<file path="src/rtl/ddr3_test_pkg.sv">
// Shared DDR3 exercise types: checker FSM states, default beat geometry and the
// deterministic read/write data pattern used by both the write generator and the checker.
package ddr3_test_pkg;

    localparam int unsigned DDR3_DATA_W  = 64;
    localparam int unsigned DDR3_BEATS_W = 16;
    // Widest half-beat the word replicator can cover (DATA_W up to 512).
    localparam int unsigned PAT_REP_W    = 256;

    typedef enum logic [1:0] {
        ST_IDLE,
        ST_CHECK,
        ST_FLUSH,
        ST_DONE
    } chk_state_e;

    function automatic logic [31:0] pattern_word(input logic [31:0] seed, input logic [31:0] k);
        return seed + k;
    endfunction

    function automatic logic [PAT_REP_W-1:0] rep_word(input logic [31:0] w);
        return {(PAT_REP_W / 32){w}};
    endfunction

    // Beat k: upper half carries seed+k, lower half its complement.
    function automatic logic [DDR3_DATA_W-1:0] pattern(input logic [31:0] seed, input logic [31:0] k);
        logic [31:0]          w;
        logic [PAT_REP_W-1:0] hi;
        logic [PAT_REP_W-1:0] lo;
        w  = pattern_word(seed, k);
        hi = rep_word(w);
        lo = rep_word(~w);
        return {hi[DDR3_DATA_W/2-1:0], lo[DDR3_DATA_W/2-1:0]};
    endfunction

endpackage

</file>
<file path="src/rtl/ddr3_pattern_gen.sv">
// Expected-beat generator: holds the run seed and beat index, presents the
// expected beat for the current index and advances on each accepted beat.
module ddr3_pattern_gen
    import ddr3_test_pkg::*;
#(
    parameter int unsigned DATA_W  = DDR3_DATA_W,
    parameter int unsigned BEATS_W = DDR3_BEATS_W
) (
    input  logic               clk,
    input  logic               rstn,
    input  logic               load,
    input  logic [31:0]        seed,
    input  logic               adv,
    output logic [BEATS_W-1:0] k,
    output logic [DATA_W-1:0]  exp_beat_c
);

    localparam int unsigned HALF_W = DATA_W / 2;

    logic [31:0]          seed_q;
    logic [31:0]          seed_d;
    logic [BEATS_W-1:0]   k_q;
    logic [BEATS_W-1:0]   k_d;
    logic [31:0]          word_c;
    logic [PAT_REP_W-1:0] hi_rep_c;
    logic [PAT_REP_W-1:0] lo_rep_c;

    always_comb begin
        seed_d = seed_q;
        k_d    = k_q;
        if (load) begin
            seed_d = seed;
            k_d    = '0;
        end else if (adv) begin
            k_d = k_q + BEATS_W'(1);
        end
    end

    always_ff @(posedge clk) begin
        if (!rstn) begin
            seed_q <= '0;
            k_q    <= '0;
        end else begin
            seed_q <= seed_d;
            k_q    <= k_d;
        end
    end

    // Each 32-bit word is replicated, then truncated to half the beat width.
    always_comb begin
        word_c     = pattern_word(seed_q, 32'(k_q));
        hi_rep_c   = rep_word(word_c);
        lo_rep_c   = rep_word(~word_c);
        exp_beat_c = {hi_rep_c[HALF_W-1:0], lo_rep_c[HALF_W-1:0]};
    end

    assign k = k_q;

endmodule

</file>
<file path="config.mk">
export PLATFORM = asap7
export DESIGN_NAME = ddr3_pattern_gen
export DESIGN_NICKNAME = d
export VERILOG_FILES = /design/src/rtl/ddr3_test_pkg.sv /design/src/rtl/ddr3_pattern_gen.sv
export SDC_FILE = /design/constraint.sdc
export NUM_CORES = 1
export LEC_CHECK = 0
export BUFFER_PORTS_ARGS = -buffer_cell BUFx2_ASAP7_75t_R
export CAP_MARGIN = 20
export CELL_PAD_IN_SITES_DETAIL_PLACEMENT = 1
export CELL_PAD_IN_SITES_GLOBAL_PLACEMENT = 2
export CORE_ASPECT_RATIO = 1.1
export CORE_UTILIZATION = 34
export CORNER = BC
export CTS_CLUSTER_SIZE = 16
export DETAILED_ROUTE_END_ITERATION = 10
export GPL_TIMING_DRIVEN = 0
export MAX_ROUTING_LAYER = M5
export PLACE_DENSITY = 0.85
export SLEW_MARGIN = 30
export SYNTH_ARGS = -nofsm -noshare
export SYNTH_HDL_FRONTEND = slang
export SYNTH_SLANG_ARGS = --single-unit
</file>
<file path="constraint.sdc">
# times in ps, capacitances in fF
create_clock -name clk -period 300 [get_ports clk]
set_input_delay 0 -clock clk [delete_from_list [all_inputs] [get_ports clk]]
set_output_delay 0 -clock clk [all_outputs]
set_load 1 [all_outputs]
</file>
<file path="asap7_excerpts/config.mk">
# From asap7/config.mk (excerpt)
# A value set with ?= is a default, which the design's own settings replace.
export DONT_USE_CELLS          = *x1p*_ASAP7* *xp*_ASAP7*
export DONT_USE_CELLS          += SDF* ICG*
export IO_PLACER_H             ?= M4
export IO_PLACER_V             ?= M5
export PLACE_DENSITY ?= 0.60
export MIN_ROUTING_LAYER       ?= M2
export MIN_CLK_ROUTING_LAYER   ?= M4
export MAX_ROUTING_LAYER       ?= M7
</file>
<file path="asap7_excerpts/tech.lef">
# From asap7/lef/asap7_tech_1x_201209.lef (excerpt)
LAYER M1
  TYPE ROUTING ;
  DIRECTION VERTICAL ;
  PITCH 0.036 ;
  WIDTH 0.018 ;
END M1
LAYER M2
  TYPE ROUTING ;
  DIRECTION HORIZONTAL ;
  WIDTH 0.018 ;
  PITCH 0.045 0.036 ;
END M2
LAYER M3
  TYPE ROUTING ;
  DIRECTION VERTICAL ;
  PITCH 0.036 ;
  WIDTH 0.018 ;
END M3
LAYER M4
  TYPE ROUTING ;
  DIRECTION HORIZONTAL ;
  PITCH 0.048 ;
  WIDTH 0.024 ;
END M4
LAYER M5
  TYPE ROUTING ;
  DIRECTION VERTICAL ;
  PITCH 0.048 ;
  WIDTH 0.024 ;
END M5
LAYER M6
  TYPE ROUTING ;
  DIRECTION HORIZONTAL ;
  PITCH 0.064 ;
  WIDTH 0.032 ;
END M6
LAYER M7
  TYPE ROUTING ;
  DIRECTION VERTICAL ;
  PITCH 0.064 ;
  WIDTH 0.032 ;
  TYPE ROUTING ;
  DIRECTION VERTICAL ;
END M7
# From asap7/lef/asap7sc7p5t_28_R_1x_220121a.lef (excerpt)
SITE asap7sc7p5t
  CLASS CORE ;
  SIZE 0.054 BY 0.270 ;
END asap7sc7p5t
</file>
<file path="asap7_excerpts/setRC.tcl">
# From asap7/setRC.tcl (excerpt)
# kohm/um and fF/um, for estimates until the routed wires are extracted.
set_layer_rc -layer M2 -resistance 4.62311E-02 -capacitance 1.84542E-01
set_layer_rc -layer M3 -resistance 3.63251E-02 -capacitance 1.53955E-01
set_layer_rc -layer M4 -resistance 2.03083E-02 -capacitance 1.89434E-01
set_layer_rc -layer M5 -resistance 1.93005E-02 -capacitance 1.71593E-01
set_layer_rc -layer M6 -resistance 1.18619E-02 -capacitance 1.76146E-01
set_layer_rc -layer M7 -resistance 1.25311E-02 -capacitance 1.47030E-01
set_wire_rc -signal -resistance 3.23151E-02 -capacitance 1.73323E-01
set_wire_rc -clock -resistance 5.13971E-02 -capacitance 1.44549E-01
</file>
<file path="asap7_excerpts/cells.lib">
/* Excerpt of the cell library that the flow read, with its values unchanged. It holds, for a
   selection of cell families, the type with the most total area after synthesis of run 1. Some
   cells of the worst setup path after synthesis of run 1 are included. Delay tables are given for
   some arcs of that path, cut to the rows and columns near its slews and loads. Where several
   tables fit an arc's edges, the slowest sets its delay; tables that set no delay on this path are
   left out. The other tables are samples, cut to their first index points. Units and nominal
   conditions, the same in each file, are given once. Other cells, attributes and tables are
   omitted. */
/* asap7/lib/NLDM/asap7sc7p5t_OA_RVT_FF_nldm_211120.lib.gz */
library (asap7sc7p5t_OA_RVT_FF_nldm_211120) {
  delay_model : table_lookup;
  capacitive_load_unit (1,ff);
  leakage_power_unit : "1pW";
  time_unit : "1ps";
  voltage_unit : "1V";
  nom_temperature : 0;
  nom_voltage : 0.77;
  operating_conditions (PVT_0P77V_0C) {
    process : 1;
    temperature : 0;
    voltage : 0.77;
  }
  lu_table_template (delay_template_7x7_x1) {
    variable_1 : input_net_transition;
    variable_2 : total_output_net_capacitance;
  }
  cell (OA211x2_ASAP7_75t_R) {
    area : 0.11664;
    pin (Y) {
      direction : output;
      function : "(A1 * B * C) + (A2 * B * C)";
      max_capacitance : 92.16;
      timing () {
        related_pin : "A1";
        timing_sense : positive_unate;
        timing_type : combinational;
        cell_fall (delay_template_7x7_x1) {
          index_1 ("10, 20");
          index_2 ("1.44, 2.88");
          values ( \
            "23.382, 26.1797", \
            "25.5373, 28.3181" \
          );
        }
      }
    }
    pin (A1) {
      direction : input;
      capacitance : 0.541166;
      rise_capacitance : 0.536639;
      fall_capacitance : 0.541166;
    }
    pin (A2) {
      direction : input;
      capacitance : 0.570419;
      rise_capacitance : 0.570067;
      fall_capacitance : 0.570419;
    }
    pin (B) {
      direction : input;
      capacitance : 0.437017;
      rise_capacitance : 0.437017;
      fall_capacitance : 0.430291;
    }
    pin (C) {
      direction : input;
      capacitance : 0.447261;
      rise_capacitance : 0.447261;
      fall_capacitance : 0.439142;
    }
  }
  cell (OA221x2_ASAP7_75t_R) {
    area : 0.23328;
    pin (Y) {
      direction : output;
      function : "(A1 * B1 * C) + (A1 * B2 * C) + (A2 * B1 * C) + (A2 * B2 * C)";
      max_capacitance : 92.16;
      timing () {
        related_pin : "A2";
        timing_sense : positive_unate;
        timing_type : combinational;
        when : "(!A1 * B1 * B2 * C)";
        cell_fall (delay_template_7x7_x1) {
          index_1 ("10, 20, 40");
          index_2 ("1.44, 2.88, 5.76");
          values ( \
            "27.9776, 30.7944, 35.2856", \
            "30.8295, 33.6379, 38.1608", \
            "37.2808, 40.0857, 44.5755" \
          );
        }
      }
    }
    pin (A1) {
      direction : input;
      capacitance : 0.961795;
      rise_capacitance : 0.961795;
      fall_capacitance : 0.953844;
    }
    pin (A2) {
      direction : input;
      capacitance : 1.02501;
      rise_capacitance : 1.02501;
      fall_capacitance : 1.00875;
    }
    pin (B1) {
      direction : input;
      capacitance : 0.942725;
      rise_capacitance : 0.942725;
      fall_capacitance : 0.935752;
    }
    pin (B2) {
      direction : input;
      capacitance : 1.00898;
      rise_capacitance : 1.00898;
      fall_capacitance : 0.994162;
    }
    pin (C) {
      direction : input;
      capacitance : 0.985599;
      rise_capacitance : 0.983979;
      fall_capacitance : 0.985599;
    }
  }
}
/* asap7/lib/NLDM/asap7sc7p5t_SIMPLE_RVT_FF_nldm_211120.lib.gz */
library (asap7sc7p5t_SIMPLE_RVT_FF_nldm_250407) {
  lu_table_template (delay_template_7x7) {
    variable_1 : input_net_transition;
    variable_2 : total_output_net_capacitance;
  }
  cell (NAND2x1_ASAP7_75t_R) {
    area : 0.08748;
    cell_leakage_power : 73.0228;
    leakage_power () {
      value : 73.0228;
    }
    pin (Y) {
      direction : output;
      function : "(!A) + (!B)";
      max_capacitance : 46.08;
    }
    pin (A) {
      direction : input;
      capacitance : 1.07898;
      rise_capacitance : 1.07898;
      fall_capacitance : 1.04531;
    }
    pin (B) {
      direction : input;
      capacitance : 1.08055;
      rise_capacitance : 1.07894;
      fall_capacitance : 1.08055;
    }
  }
  cell (OR3x1_ASAP7_75t_R) {
    area : 0.08748;
    pin (Y) {
      direction : output;
      function : "(A) + (B) + (C)";
      max_capacitance : 46.08;
      timing () {
        related_pin : "C";
        timing_sense : positive_unate;
        timing_type : combinational;
        cell_fall (delay_template_7x7) {
          index_1 ("5, 10");
          index_2 ("1.44, 2.88");
          values ( \
            "22.3152, 26.5745", \
            "23.1986, 27.4568" \
          );
        }
      }
    }
    pin (A) {
      direction : input;
      capacitance : 0.653695;
      rise_capacitance : 0.653695;
      fall_capacitance : 0.652467;
    }
    pin (B) {
      direction : input;
      capacitance : 0.613187;
      rise_capacitance : 0.60146;
      fall_capacitance : 0.613187;
    }
    pin (C) {
      direction : input;
      capacitance : 0.646268;
      rise_capacitance : 0.633163;
      fall_capacitance : 0.646268;
    }
  }
  cell (OR5x1_ASAP7_75t_R) {
    area : 0.11664;
    pin (Y) {
      direction : output;
      function : "(A) + (B) + (C) + (D) + (E)";
      max_capacitance : 46.08;
      timing () {
        related_pin : "E";
        timing_sense : positive_unate;
        timing_type : combinational;
        cell_fall (delay_template_7x7) {
          index_1 ("5, 10, 20, 40");
          index_2 ("1.44, 2.88");
          values ( \
            "34.6834, 39.835", \
            "35.5111, 40.6736", \
            "36.968, 42.1233", \
            "39.3605, 44.5211" \
          );
        }
      }
    }
    pin (A) {
      direction : input;
      capacitance : 0.56734;
      rise_capacitance : 0.56734;
      fall_capacitance : 0.565436;
    }
    pin (B) {
      direction : input;
      capacitance : 0.522478;
      rise_capacitance : 0.511084;
      fall_capacitance : 0.522478;
    }
    pin (C) {
      direction : input;
      capacitance : 0.520474;
      rise_capacitance : 0.508527;
      fall_capacitance : 0.520474;
    }
    pin (D) {
      direction : input;
      capacitance : 0.52088;
      rise_capacitance : 0.508005;
      fall_capacitance : 0.52088;
    }
    pin (E) {
      direction : input;
      capacitance : 0.561649;
      rise_capacitance : 0.547954;
      fall_capacitance : 0.561649;
    }
  }
  cell (XNOR2x2_ASAP7_75t_R) {
    area : 0.16038;
    cell_leakage_power : 154.365;
    leakage_power () {
      value : 154.365;
    }
    pin (Y) {
      direction : output;
      function : "(A * B) + (!A * !B)";
      max_capacitance : 92.16;
    }
    pin (A) {
      direction : input;
      capacitance : 1.08224;
      rise_capacitance : 1.07583;
      fall_capacitance : 1.08224;
    }
    pin (B) {
      direction : input;
      capacitance : 1.01434;
      rise_capacitance : 1.01434;
      fall_capacitance : 0.918217;
    }
  }
  cell (XOR2x2_ASAP7_75t_R) {
    area : 0.16038;
    pin (Y) {
      direction : output;
      function : "(A * !B) + (!A * B)";
      max_capacitance : 92.16;
      timing () {
        related_pin : "B";
        timing_sense : non_unate;
        timing_type : combinational;
        cell_rise (delay_template_7x7) {
          index_1 ("10, 20, 40, 80");
          index_2 ("1.44, 2.88");
          values ( \
            "25.3921, 28.0178", \
            "28.3523, 30.9757", \
            "32.7811, 35.3928", \
            "39.2371, 41.8523" \
          );
        }
      }
    }
    pin (A) {
      direction : input;
      capacitance : 0.995826;
      rise_capacitance : 0.918719;
      fall_capacitance : 0.995826;
    }
    pin (B) {
      direction : input;
      capacitance : 1.08174;
      rise_capacitance : 1.08174;
      fall_capacitance : 1.0752;
    }
  }
}
/* asap7/lib/NLDM/asap7sc7p5t_SEQ_RVT_FF_nldm_220123.lib */
library (asap7sc7p5t_SEQ_RVT_FF_nldm_220123) {
  lu_table_template (delay_template_7x7) {
    variable_1 : input_net_transition;
    variable_2 : total_output_net_capacitance;
  }
  power_lut_template (passive_power_template_7x1) {
    variable_1 : input_transition_time;
  }
  cell (DFFHQNx1_ASAP7_75t_R) {
    area : 0.2916;
    leakage_power () {
      value : 150.698;
    }
    pin (QN) {
      direction : output;
      function : "IQN";
      max_capacitance : 46.08;
      timing () {
        related_pin : "CLK";
        timing_sense : non_unate;
        timing_type : rising_edge;
        cell_fall (delay_template_7x7) {
          index_1 ("5, 10");
          index_2 ("2.88, 5.76, 11.52");
          values ( \
            "41.5655, 50.4255, 65.2031", \
            "43.095, 51.954, 66.7169" \
          );
        }
      }
    }
    pin (CLK) {
      direction : input;
      capacitance : 0.52201;
      rise_capacitance : 0.517449;
      fall_capacitance : 0.52201;
      internal_power () {
        when : "(!D * !QN)";
        fall_power (passive_power_template_7x1) {
          index_1 ("5, 10");
          values ( \
            "0.729938, 0.724046" \
          );
        }
      }
    }
    pin (D) {
      direction : input;
      capacitance : 0.62135;
      rise_capacitance : 0.62135;
      fall_capacitance : 0.619256;
    }
    ff (IQN,IQNN) {
      clocked_on : "CLK";
      next_state : "!D";
    }
  }
}
</file>
# The excerpt's cells in the synthesized netlist of run 1
# synth_cells_by_type
cell_type	n	total_area_um2
DFFHQNx1	48	13.997
XNOR2x2	40	6.415
XOR2x2	30	4.811
NAND2x1	52	4.549
OA211x2	39	4.549
OR3x1	20	1.750
OR5x1	5	0.583
OA221x2	1	0.233
other types (21)	177	15.951
total	412	52.838

# Slew, load and delay along the worst setup path after synthesis of run 1
# Ideal clock, no wire load.
# synth_path_start
path_type	reg2out
launch_clock_arrival_ps	0.0
# synth_arcs
cell_type	pins	edge_in_out	input_transition_ps	fanout	load_cap_fF	cell_delay_ps
DFFHQNx1	CLK -> QN	rise -> fall	0.0	6	4.95	46.4
OA211x2	C -> Y	fall -> fall	34.4	1	0.65	35.5
OR3x1	C -> Y	fall -> fall	9.4	3	2.58	26.5
OA221x2	A2 -> Y	fall -> fall	17.5	5	3.40	33.7
OA211x2	A1 -> Y	fall -> fall	14.9	3	2.14	25.8
OA21x2	A2 -> Y	fall -> fall	13.0	4	3.64	22.7
OR5x1	E -> Y	fall -> fall	13.5	2	2.77	40.8
XOR2x2	B -> Y	fall -> rise	22.3	1	1.00	28.1
# synth_path_end
arrival_ps	259.4
required_ps	300.0
path_slack_ps	40.6

==> qor.txt, run 1 <==
Worst Path Arrival -> 309 ps
initial core utilization -> 34.47%
clk root buf -> BUFx4
sequential element share of the synthesized area -> 26.49%
Final ANT Viol Nets -> 0
WL final -> 1433 µm
GPL Wtd Cong -> 0.5869
status -> finished, violations left
Crit path largest cell delay -> 43 ps
pre-CTS WS -> 9.431 ps
M2 WL -> 515 µm
number of global-route vias before repair -> 4,867
core area -> 153.3 µm²
Die X-Extent -> 13.89 µm
distinct cell type count after synthesis -> 29
gr usage total -> 10.79%
HPWL after DPL -> 1017 µm
first-pass GRT wire length -> 2240 µm
syn_area_per_cell -> 0.1282 µm²
GR Overflow Total -> 0
synthesized instance count -> 412
CTS tree -> done
fin nets -> 705
H-tree depth -> 2
synthesized flop and latch total -> 48
fin cells -> 764
Synth area leader -> DFFHQNx1
r2r startpoint -> k[1]$_SDFFE_PP0P_
Via-to-Cell Ratio -> 6.051
R2R cell count -> 9
Core Rows -> 48
Setup crit end -> exp_beat_c[63]
largest net degree at the start of global routing -> 15
fmax -> 3.232 GHz
Hold Path Class -> in -> reg
static leakage -> 56.88 nW
DRC -> 0
Top-Level Pins -> 116
RSZ-0062 raised after global routing -> yes
routed length on M4 -> 66 µm
Die Area -> 209.3 µm²
Clock Sink Count -> 48
worst endpoint required time -> 300 ps
final worst path period need -> 309.4 ps
initial drt markers -> 60
number of CTS-inserted buffers -> 5
Pwr Density -> 8458 mW/mm²
Slew headroom -> 85.40%
Post-Syn Nets -> 449
Area Overhead vs Synth -> 44.23%
Worst R2R Setup Slack -> 29 ps
share of the synthesized area in the top cell type -> 26.49%
Clock Path Buffers -> 2
crit-path cells -> BUFx3 > OA222x2 > OR3x1 > OA221x2 > OA211x2 > OA21x2 > OR5x1 > XOR2x2 > BUFx3
final-report hold violation count -> 0
n_diodes -> 0
mapped cell area -> 52.84 µm²
slowest stage cell, crit path -> DFFHQNx1
Placed Cells -> 623
hold_sp -> adv
violations in the final reports -> negative setup slack
Setup crit start -> k[0]$_SDFFE_PP0P_
top area cells in the synthesized netlist -> DFFHQNx1 (26%), XNOR2x2 (12%), XOR2x2 (9.1%)
final period utilization -> 103.1%
WL/cell -> 1.876 µm
Clk Latency, worst-skew pair -> 44 ps
max-slew violations -> 0
maximum vdd drop -> 0.002463 V
share of cells above drive strength 1 -> 70.96%
Final Worst Setup Slack -> -9.415 ps
Port Buffer Count -> 115
Crit Path Max Fanout -> 5
WS Path Type -> reg -> out
M3 WL post-DR -> 776 µm
DR vias -> 4,623
Slew @ Worst Pin -> 46.74 ps
crit-path most repeated cell -> BUFx3
final setup vio count -> 14
R2R Path End -> k[14]$_SDFFE_PP0P_
clock slew at reported path FFs -> 21 ps
Max Clock Skew -> 2.393 ps
crit path buf inv count -> 2
Synth Warn # -> 1
Die H -> 15.08 µm
max cap viols -> 0
cell family with most CP delay -> compound AO/OA/AOI/OAI gates
CP Launch Type -> flip-flop
critical path depth -> 9
CP endpoint kind -> output port
DRT Pass-1 Iters -> 4
setup TNS -> -43.00 ps
fill cell count -> 1,112
## cell usage in the layout, fill, tap and decap left out, drive strengths merged, types with 12 or more instances in the layout
master / netlist / final
OR3: 20 / 20
OA211: 39 / 39
AND3: 13 / 13
DFFHQN: 48 / 48
NAND2: 52 / 52
AND2: 12 / 12
XOR2: 30 / 30
XNOR2: 43 / 43
INV: 39 / 39
OA21: 12 / 13
OR2: 26 / 26
BUF: 31 / 286
## registers in the layout, summed over array words and instances (netlist names)
| register | count |
|---|---|
| k | 16 |
| seed_q | 32 |
## how the worst min path moves through the flow
| stage | to | cells past startpoint |
|---|---|---|
| after global placement | k[0]$_SDFFE_PP0P_ | 3 |
| after CTS | k[1]$_SDFFE_PP0P_ | 5 |
| after detailed placement | k[0]$_SDFFE_PP0P_ | 3 |
| after floorplan | k[0]$_SDFFE_PP0P_ | 2 |
| after global routing | k[1]$_SDFFE_PP0P_ | 5 |
| final | k[1]$_SDFFE_PP0P_ | 5 |
## repair_timing
action / in CTS / in global routing
setup buffers: 24 / 8
endpoints found under the setup margin: 25 / 25
hold buffers: 103 / 0
resized for setup: 24 / 14
pin swaps: 29 / 21
cloned: 1 / 0
endpoints found under the hold margin: 38 / 0
## power by group
group | total (mW) | switching (mW) | internal [mW]
combinational | 0.186 | 0.0691 | 0.117
sequential | 0.269 | 0.0167 | 0.252
clock | 0.190 | 0.0832 | 0.107
total | 0.645 | 0.169 | 0.476
## synthesized netlist by cell type
| library cell | number |
|---|---|
| AND2x2 | 12 |
| AND3x1 | 13 |
| AO211x2 | 1 |
| AO21x1 | 2 |
| AO221x1 | 1 |
| BUFx2 | 26 |
| BUFx3 | 3 |
| BUFx6f | 2 |
| DFFHQNx1 | 48 |
| FAx1 | 1 |
| INVx1 | 39 |
| MAJx2 | 9 |
| NAND2x1 | 52 |
| NAND3x1 | 1 |
| NOR3x1 | 1 |
| OA211x2 | 39 |
| OA21x2 | 12 |
| OA221x2 | 1 |
| OA222x2 | 3 |
| OA22x2 | 3 |
| OA31x2 | 3 |
| OAI21x1 | 5 |
| OR2x2 | 26 |
| OR3x1 | 20 |
| OR4x1 | 11 |
| OR5x1 | 5 |
| XNOR2x1 | 3 |
| XNOR2x2 | 40 |
| XOR2x2 | 30 |
## area by class of cell
cell class	count	area, µm²	share of cell area [%]
multi-input combinational	295	34.92	45.82
inverter	39	1.706	2.238
sequential	48	14.10	18.50
tap	96	2.799	3.673
clock buffer	7	1.181	1.550
timing repair buffer	250	19.13	25.10
buffer	29	2.377	3.118
## through the flow
step	power, mW	instance area (µm²)	utilization [%]	hold slack [ps]
after floorplan	0.3719	52.84	-	5.764
after global placement	0.4191	64.02	41.77	20.47
after detailed placement	0.4203	64.02	41.77	20.66
after CTS	0.6432	75.35	49.16	5.913
after global routing	0.6616	76.21	49.72	6.850
final	0.6446	76.21	49.72	7.712
## worst reg2reg max path: cells and delay by family, from the launching register on
family	cells	stage delay (ps)
AND/OR/NAND/NOR	6	165
XOR/XNOR	1	22
flip-flops	1	46
buffers and inverters	2	33
## kinds of logic after synthesis
| group | after synthesis | share of synthesized area (%) |
|---|---|---|
| fa+ha+maj | 10 | 2.621 |
| xor+xnor | 73 | 22.24 |
| compound gates | 70 | 16.58 |
| simple gates | 141 | 24.20 |
| buf+inv | 70 | 7.864 |
| flops | 48 | 26.49 |
## metal layers
metal / vias to the layer above / part of all wire, % / global-route usage (%)
M7: - / 0 / -
M6: 0 / 0 / -
M5: 0 / 5.2 / 3.254
M4: 86 / 4.6 / 1.534
M3: 187 / 54 / 19.33
M2: 2467 / 36 / 15.66
M1: 1883 / - / -
(Power assumes the default switching activity.)
==> inputs of run 2 (changes only) <==
- CTS_BUF_LIST: not set -> BUFx8_ASAP7_75t_R
==> qor.txt, run 2 (synthesis results as in run 1) <==
number of global-route vias before repair -> 4,619 (-5.1%)
final period utilization -> 102.3% (-0.79 points)
initial core utilization -> 34.47% (unchanged)
maximum vdd drop -> 0.002832 V (+15%)
CP endpoint kind -> output port
WL final -> 1390 µm (-3.0%)
number of CTS-inserted buffers -> 5 (unchanged)
core area -> 153.3 µm² (unchanged)
DP Area -> 64.02 µm² (unchanged)
Die X-Extent -> 13.89 µm (unchanged)
Die Area -> 209.3 µm² (unchanged)
Clock Path Buffers -> 2 (unchanged)
largest net degree at the start of global routing -> 15 (unchanged)
Top-Level Pins -> 116 (unchanged)
final setup vio count -> 9 (-5)
max-slew violations -> 0 (unchanged)
Slew headroom -> 85.78% (+0.38 points)
Pwr Density -> 8271 mW/mm² (-2.2%)
GR Overflow Total -> 0 (unchanged)
share of cells above drive strength 1 -> 69.10% (-1.9 points)
DRC -> 0 (unchanged)
Reg area -> 14.08 µm² (-0.10%)
fmax -> 3.257 GHz (+0.77%)
Top reg by flops -> seed_q
violations in the final reports -> negative setup slack
Worst Path Arrival -> 307 ps (-2 ps)
Crit Path Max Fanout -> 5 (unchanged)
GPL Wtd Cong -> 0.5869 (unchanged)
Core Rows -> 48 (unchanged)
commonest cells after routing, fill and taps aside -> BUFx2 (195), NAND2x1 (52), BUFx3 (45), DFFHQNx1 (42), XNOR2x2 (40)
RSZ-0062 raised after global routing -> yes
clock slew at reported path FFs -> 18 ps (-3 ps)
Final Worst Setup Slack -> -7.045 ps (+2.371 ps)
Slew @ Worst Pin -> 45.51 ps (-1.226 ps)
Via-to-Cell Ratio -> 6.136 (+1.4%)
most common cell after layout, fill and taps aside -> BUFx2
status -> finished, violations left
HPWL after DPL -> 1017 µm (unchanged)
DR vias -> 4,461 (-3.5%)
DRT Pass-1 Iters -> 3 (-1)
fill cell count -> 1,089 (-2.1%)
Clk Latency, worst-skew pair -> 39 ps (-5 ps)
final-report hold violation count -> 0 (unchanged)
Final ANT Viol Nets -> 0 (unchanged)
H-tree depth -> 2 (unchanged)
WL/cell -> 1.912 µm (+1.9%)
Max Clock Skew -> 3.287 ps (+0.8936 ps)
worst endpoint required time -> 300 ps (about the same)
WS Path Type -> reg -> out
fin nets -> 668 (-5.2%)
first-pass GRT wire length -> 2151 µm (-4.0%)
Clock Sink Count -> 48 (unchanged)
Hold Path Class -> in -> reg
post-route cell area -> 72.97 µm² (-4.2%)
Port Buffer Count -> 115 (unchanged)
Area Overhead vs Synth -> 38.11%
CP Launch Type -> flip-flop
Placed Cells -> 623 (unchanged)
CTS tree -> done
static leakage -> 53.94 nW (-5.2%)
initial drt markers -> 80 (+33%)
clk root buf -> BUFx8
fin cells -> 727 (-4.8%)
area of the multi-input gates -> 34.92 µm² (unchanged)
Die H -> 15.08 µm (unchanged)
gr usage total -> 10.41% (-0.38 points)
final worst path period need -> 307.0 ps (-2.371 ps)
max cap viols -> 0 (unchanged)
max reg flops -> 32 (unchanged)
n_diodes -> 0 (unchanged)
[run 2: worst max-delay path, stage by stage, from the launching register on]
cell and delay [ps]:
DFFHQNx1 46, OR2x2 23, FAx1 21, INVx1 12, MAJx2 22, MAJx2 22
OA31x2 23, OA21x2 26, OR4x1 33, XOR2x2 26, BUFx3 12
[run 2: through the flow]
stage                     total power [mW]  worst slack [ps]  setup TNS, ps  hold WS, ps  util (%)
after detailed placement            0.4203             9.431              0        20.66     41.77
after floorplan                     0.3719             40.59              0        5.764         -
final                               0.6035            -7.045         -30.11        1.854     47.61
after global routing                0.6208            -16.03         -128.2        1.417     47.61
after global placement              0.4191             12.20              0        20.47     41.77
after CTS                           0.6052            -2.616         -5.051        1.148     47.01
[run 2: layout make-up]
cell class / count / area share, %
Multi-Input combinational cell: 295 / 47.85
Timing Repair Buffer: 213 / 22.10
Sequential cell: 48 / 19.30
Tap cell: 96 / 3.836
Buffer: 29 / 3.177
Inverter: 39 / 2.338
Clock buffer: 5 / 1.199
Clock inverter: 2 / 0.1998
[run 2: path summary, 6_finish.rpt]
path                                              from            endpoint  slack (ps)  depth (start not counted)
worst min register to register      k[13]$_SDFFE_PP0P_  k[13]$_SDFFE_PP0P_          59                          2
worst min-delay path                               adv   k[1]$_SDFFE_PP0P_           2                          4
worst max register to register       k[1]$_SDFFE_PP0P_  k[14]$_SDFFE_PP0P_          25                          9
worst max-delay path            seed_q[0]$_SDFFE_PN0P_      exp_beat_c[54]          -7                         10
[run 2: layer usage]
metal	track usage, %	up-vias	routed length [µm]	share of wire, %
M7	-	-	0	0
M6	-	0	0	0
M5	3.195	0	75	5.4
M4	1.667	80	75	5.4
M3	18.52	193	748	54
M2	15.06	2379	490	35
M1	-	1809	-	-
[run 2: report_power, final]
group | internal (mW) | switching (mW) | total, mW
Sequential | 0.253 | 0.0176 | 0.271
Combinational | 0.105 | 0.0640 | 0.169
Clock | 0.0790 | 0.0848 | 0.164
Total | 0.437 | 0.166 | 0.604
[run 2: timing repair]
| item | 4_1_cts | 5_1_grt |
|---|---|---|
| hold buffers | 71 | 0 |
| pin swaps | 18 | 17 |
| setup buffers | 19 | 8 |
| resized for setup | 10 | 13 |
| endpoints found under the setup margin | 23 | 21 |
| endpoints found under the hold margin | 38 | 0 |
| cloned | 1 | 0 |
==> inputs of run 3 (changes only) <==
- CELL_PAD_IN_SITES_GLOBAL_PLACEMENT: 2 -> 1
- CORE_UTILIZATION: 34 -> 25
- PLACE_DENSITY: 0.85 -> 0.57
==> qor.txt, run 3 (synthesis results as in run 1) <==
slowest stage cell, crit path -> OR5x1
Die X-Extent -> 15.86 µm (+14%)
H-tree depth -> 2 (unchanged)
fill cell count -> 1,306 (+20%)
most common cell after layout, fill and taps aside -> BUFx2
Via-to-Cell Ratio -> 5.806 (-5.4%)
Crit Path Max Fanout -> 4 (-1)
Fin Hold WS -> 4.317 ps (+2.463 ps)
Pint -> 0.4437 mW (+1.5%)
logic gate share of total power -> 28.6% (+0.6 points)
max cap viols -> 0 (unchanged)
Clock Sink Count -> 48 (unchanged)
crit path buf inv count -> 2 (unchanged)
largest net degree at the start of global routing -> 15 (unchanged)
Die Area -> 273.6 µm² (+31%)
crit-path cells -> BUFx6f > XNOR2x2 > OR4x1 > OA221x2 > OA211x2 > OA21x2 > OR5x1 > XOR2x2 > BUFx3
WL/cell -> 1.832 µm (-4.2%)
clk root buf -> BUFx8
M3 WL post-DR -> 698 µm (-6.7%)
number of global-route vias before repair -> 4,486 (-2.9%)
final-report hold violation count -> 0 (unchanged)
DP Area -> 64.49 µm² (+0.73%)
critical path depth -> 9 (-1)
Layout Utilization -> 36.11% (-12 points)
Crit path largest cell delay -> 41 ps (-5 ps)
number of CTS-inserted buffers -> 5 (unchanged)
Final ANT Viol Nets -> 0 (unchanged)
status -> finished, violations left
Hold Path Class -> in -> reg
WL final -> 1398 µm (+0.58%)
R2R Path End -> k[14]$_SDFFE_PP0P_
CTS tree -> done
final setup vio count -> 5 (-4)
RSZ-0062 raised after global routing -> yes
Clock Path Buffers -> 2 (unchanged)
CP Launch Type -> flip-flop
Die H -> 17.25 µm (+14%)
Setup crit start -> k[5]$_SDFFE_PP0P_
gr usage total -> 7.915% (-2.5 points)
fmax -> 3.283 GHz (+0.79%)
initial drt markers -> 70 (-13%)
worst endpoint required time -> 300 ps (about the same)
register share of total power -> 44.1% (-0.8 points)
fin cells -> 763 (+5.0%)
HPWL after DPL -> 1092 µm (+7.4%)
CP endpoint kind -> output port
core area -> 209.0 µm² (+36%)
routed length on M4 -> 75 µm (unchanged)
Max Clock Skew -> 3.320 ps (+0.03336 ps)
Setup crit end -> exp_beat_c[63]
Pwr Density -> 8129 mW/mm² (-1.7%)
initial core utilization -> 25.28% (-9.2 points)
Core Rows -> 56 (+17%)
Worst Path Arrival -> 305 ps (-2 ps)
share of cells above drive strength 1 -> 69.89% (+0.80 points)
DRC -> 0 (unchanged)
GR Overflow Total -> 0 (unchanged)
switching pwr -> 0.1698 mW (+2.0%)
Port Buffer Count -> 115 (unchanged)
commonest cells after routing, fill and taps aside -> BUFx2 (192), BUFx3 (61), NAND2x1 (52), INVx1 (41)
Placed Cells -> 639 (+2.6%)
Final Worst Setup Slack -> -4.627 ps (+2.418 ps)
WS Path Type -> reg -> out
cell family with most CP delay -> compound AO/OA/AOI/OAI gates
DRT Pass-1 Iters -> 3 (unchanged)
max-slew violations -> 0 (unchanged)
n_diodes -> 0 (unchanged)
final worst path period need -> 304.6 ps (-2.418 ps)
R2R cell count -> 9 (unchanged)
post-route cell area -> 75.48 µm² (+3.4%)
Area Overhead vs Synth -> 42.85%
M2 WL -> 562 µm (+15%)
final period utilization -> 101.5% (-0.81 points)
static leakage -> 57.38 nW (+6.4%)
first-pass GRT wire length -> 2144 µm (-0.33%)
Slew @ Worst Pin -> 46.59 ps (+1.081 ps)
clock share of power -> 27.3% (+0.2 points)
Design Power -> 0.6136 mW (+1.7%)
clock slew at reported path FFs -> 17 ps (about the same)
Worst R2R Setup Slack -> 30 ps (+5 ps)
GPL Wtd Cong -> 0.5651 (-3.7%)
setup TNS -> -9.123 ps (+20.98 ps)
Top reg by flops -> seed_q
r2r startpoint -> k[2]$_SDFFE_PP0P_
Slew headroom -> 85.44% (-0.34 points)
Clk Latency, worst-skew pair -> 39 ps (about the same)
DR vias -> 4,430 (-0.69%)
fin nets -> 687 (+2.8%)
max reg flops -> 32 (unchanged)
maximum vdd drop -> 0.001883 V (-34%)
Top-Level Pins -> 116 (unchanged)
sw frac -> 27.67% (+0.099 points)
pre-CTS WS -> 11.24 ps (+1.808 ps)
violations in the final reports -> negative setup slack
[run 3: cell count changes in the layout (fill, tap and decap cells not counted), sizes merged]
cell | before | now
INV | 41 | 42
BUF | 247 | 267
OA21 | 13 | 12
[run 3: how the worst min path moves through the flow]
stage	slack (ps)	from	end	cells after the start
after detailed placement	21	adv	k[0]$_SDFFE_PP0P_	3
after floorplan	6	adv	k[0]$_SDFFE_PP0P_	2
after global routing	3	seed[21]	seed_q[21]$_SDFFE_PN0P_	4
after CTS	4	seed[7]	seed_q[7]$_SDFFE_PN0P_	4
after global placement	21	adv	k[0]$_SDFFE_PP0P_	3
final	4	seed[0]	seed_q[0]$_SDFFE_PN0P_	4
[run 3: power groups by stage]
stage / combinational, mW / clock, mW / sequential (mW)
6_report: 0.175 / 0.168 / 0.270
5_1_grt: 0.184 / 0.177 / 0.272
4_1_cts: 0.170 / 0.171 / 0.271
3_5_place_dp: 0.143 / 0 / 0.279
3_3_place_gp: 0.142 / 0 / 0.279
2_1_floorplan: 0.0955 / 0 / 0.276
[run 3: cell type report]
class / count / area (µm²) / area share [%]
inverters: 39 / 1.706 / 2.260
flip-flops and latches: 48 / 14.11 / 18.70
repair buffers: 233 / 18.04 / 23.89
clock buffers: 5 / 0.8748 / 1.159
multi-input cells: 294 / 34.69 / 45.95
plain buffers: 29 / 2.610 / 3.458
clock inverters: 3 / 0.1895 / 0.2511
well taps: 112 / 3.266 / 4.327
[run 3: what timing repair did]
item / 4_1_cts / 5_1_grt
gates resized for setup: 21 / 16
hold buffers: 73 / 0
pin swaps: 20 / 25
setup endpoints to repair: 23 / 23
hold endpoints to repair: 37 / 0
setup buffers: 17 / 29
[run 3: worst reg2reg max path, stage by stage (launching register included)]
cell	delay, ps
DFFHQNx1	39
BUFx6f	16
BUFx3	16
OR2x2	18
OR5x1	43
OR3x1	37
OR3x1	32
OR2x2	25
XNOR2x2	23
AND2x2	14
[run 3: per-layer routing]
layer	part of all wire, %	global-route usage (%)	vias up
M7	0	-	-
M6	0	-	0
M5	4.4	2.162	0
M4	5.4	1.271	70
M3	50	12.89	165
M2	40	13.10	2352
M1	-	-	1843
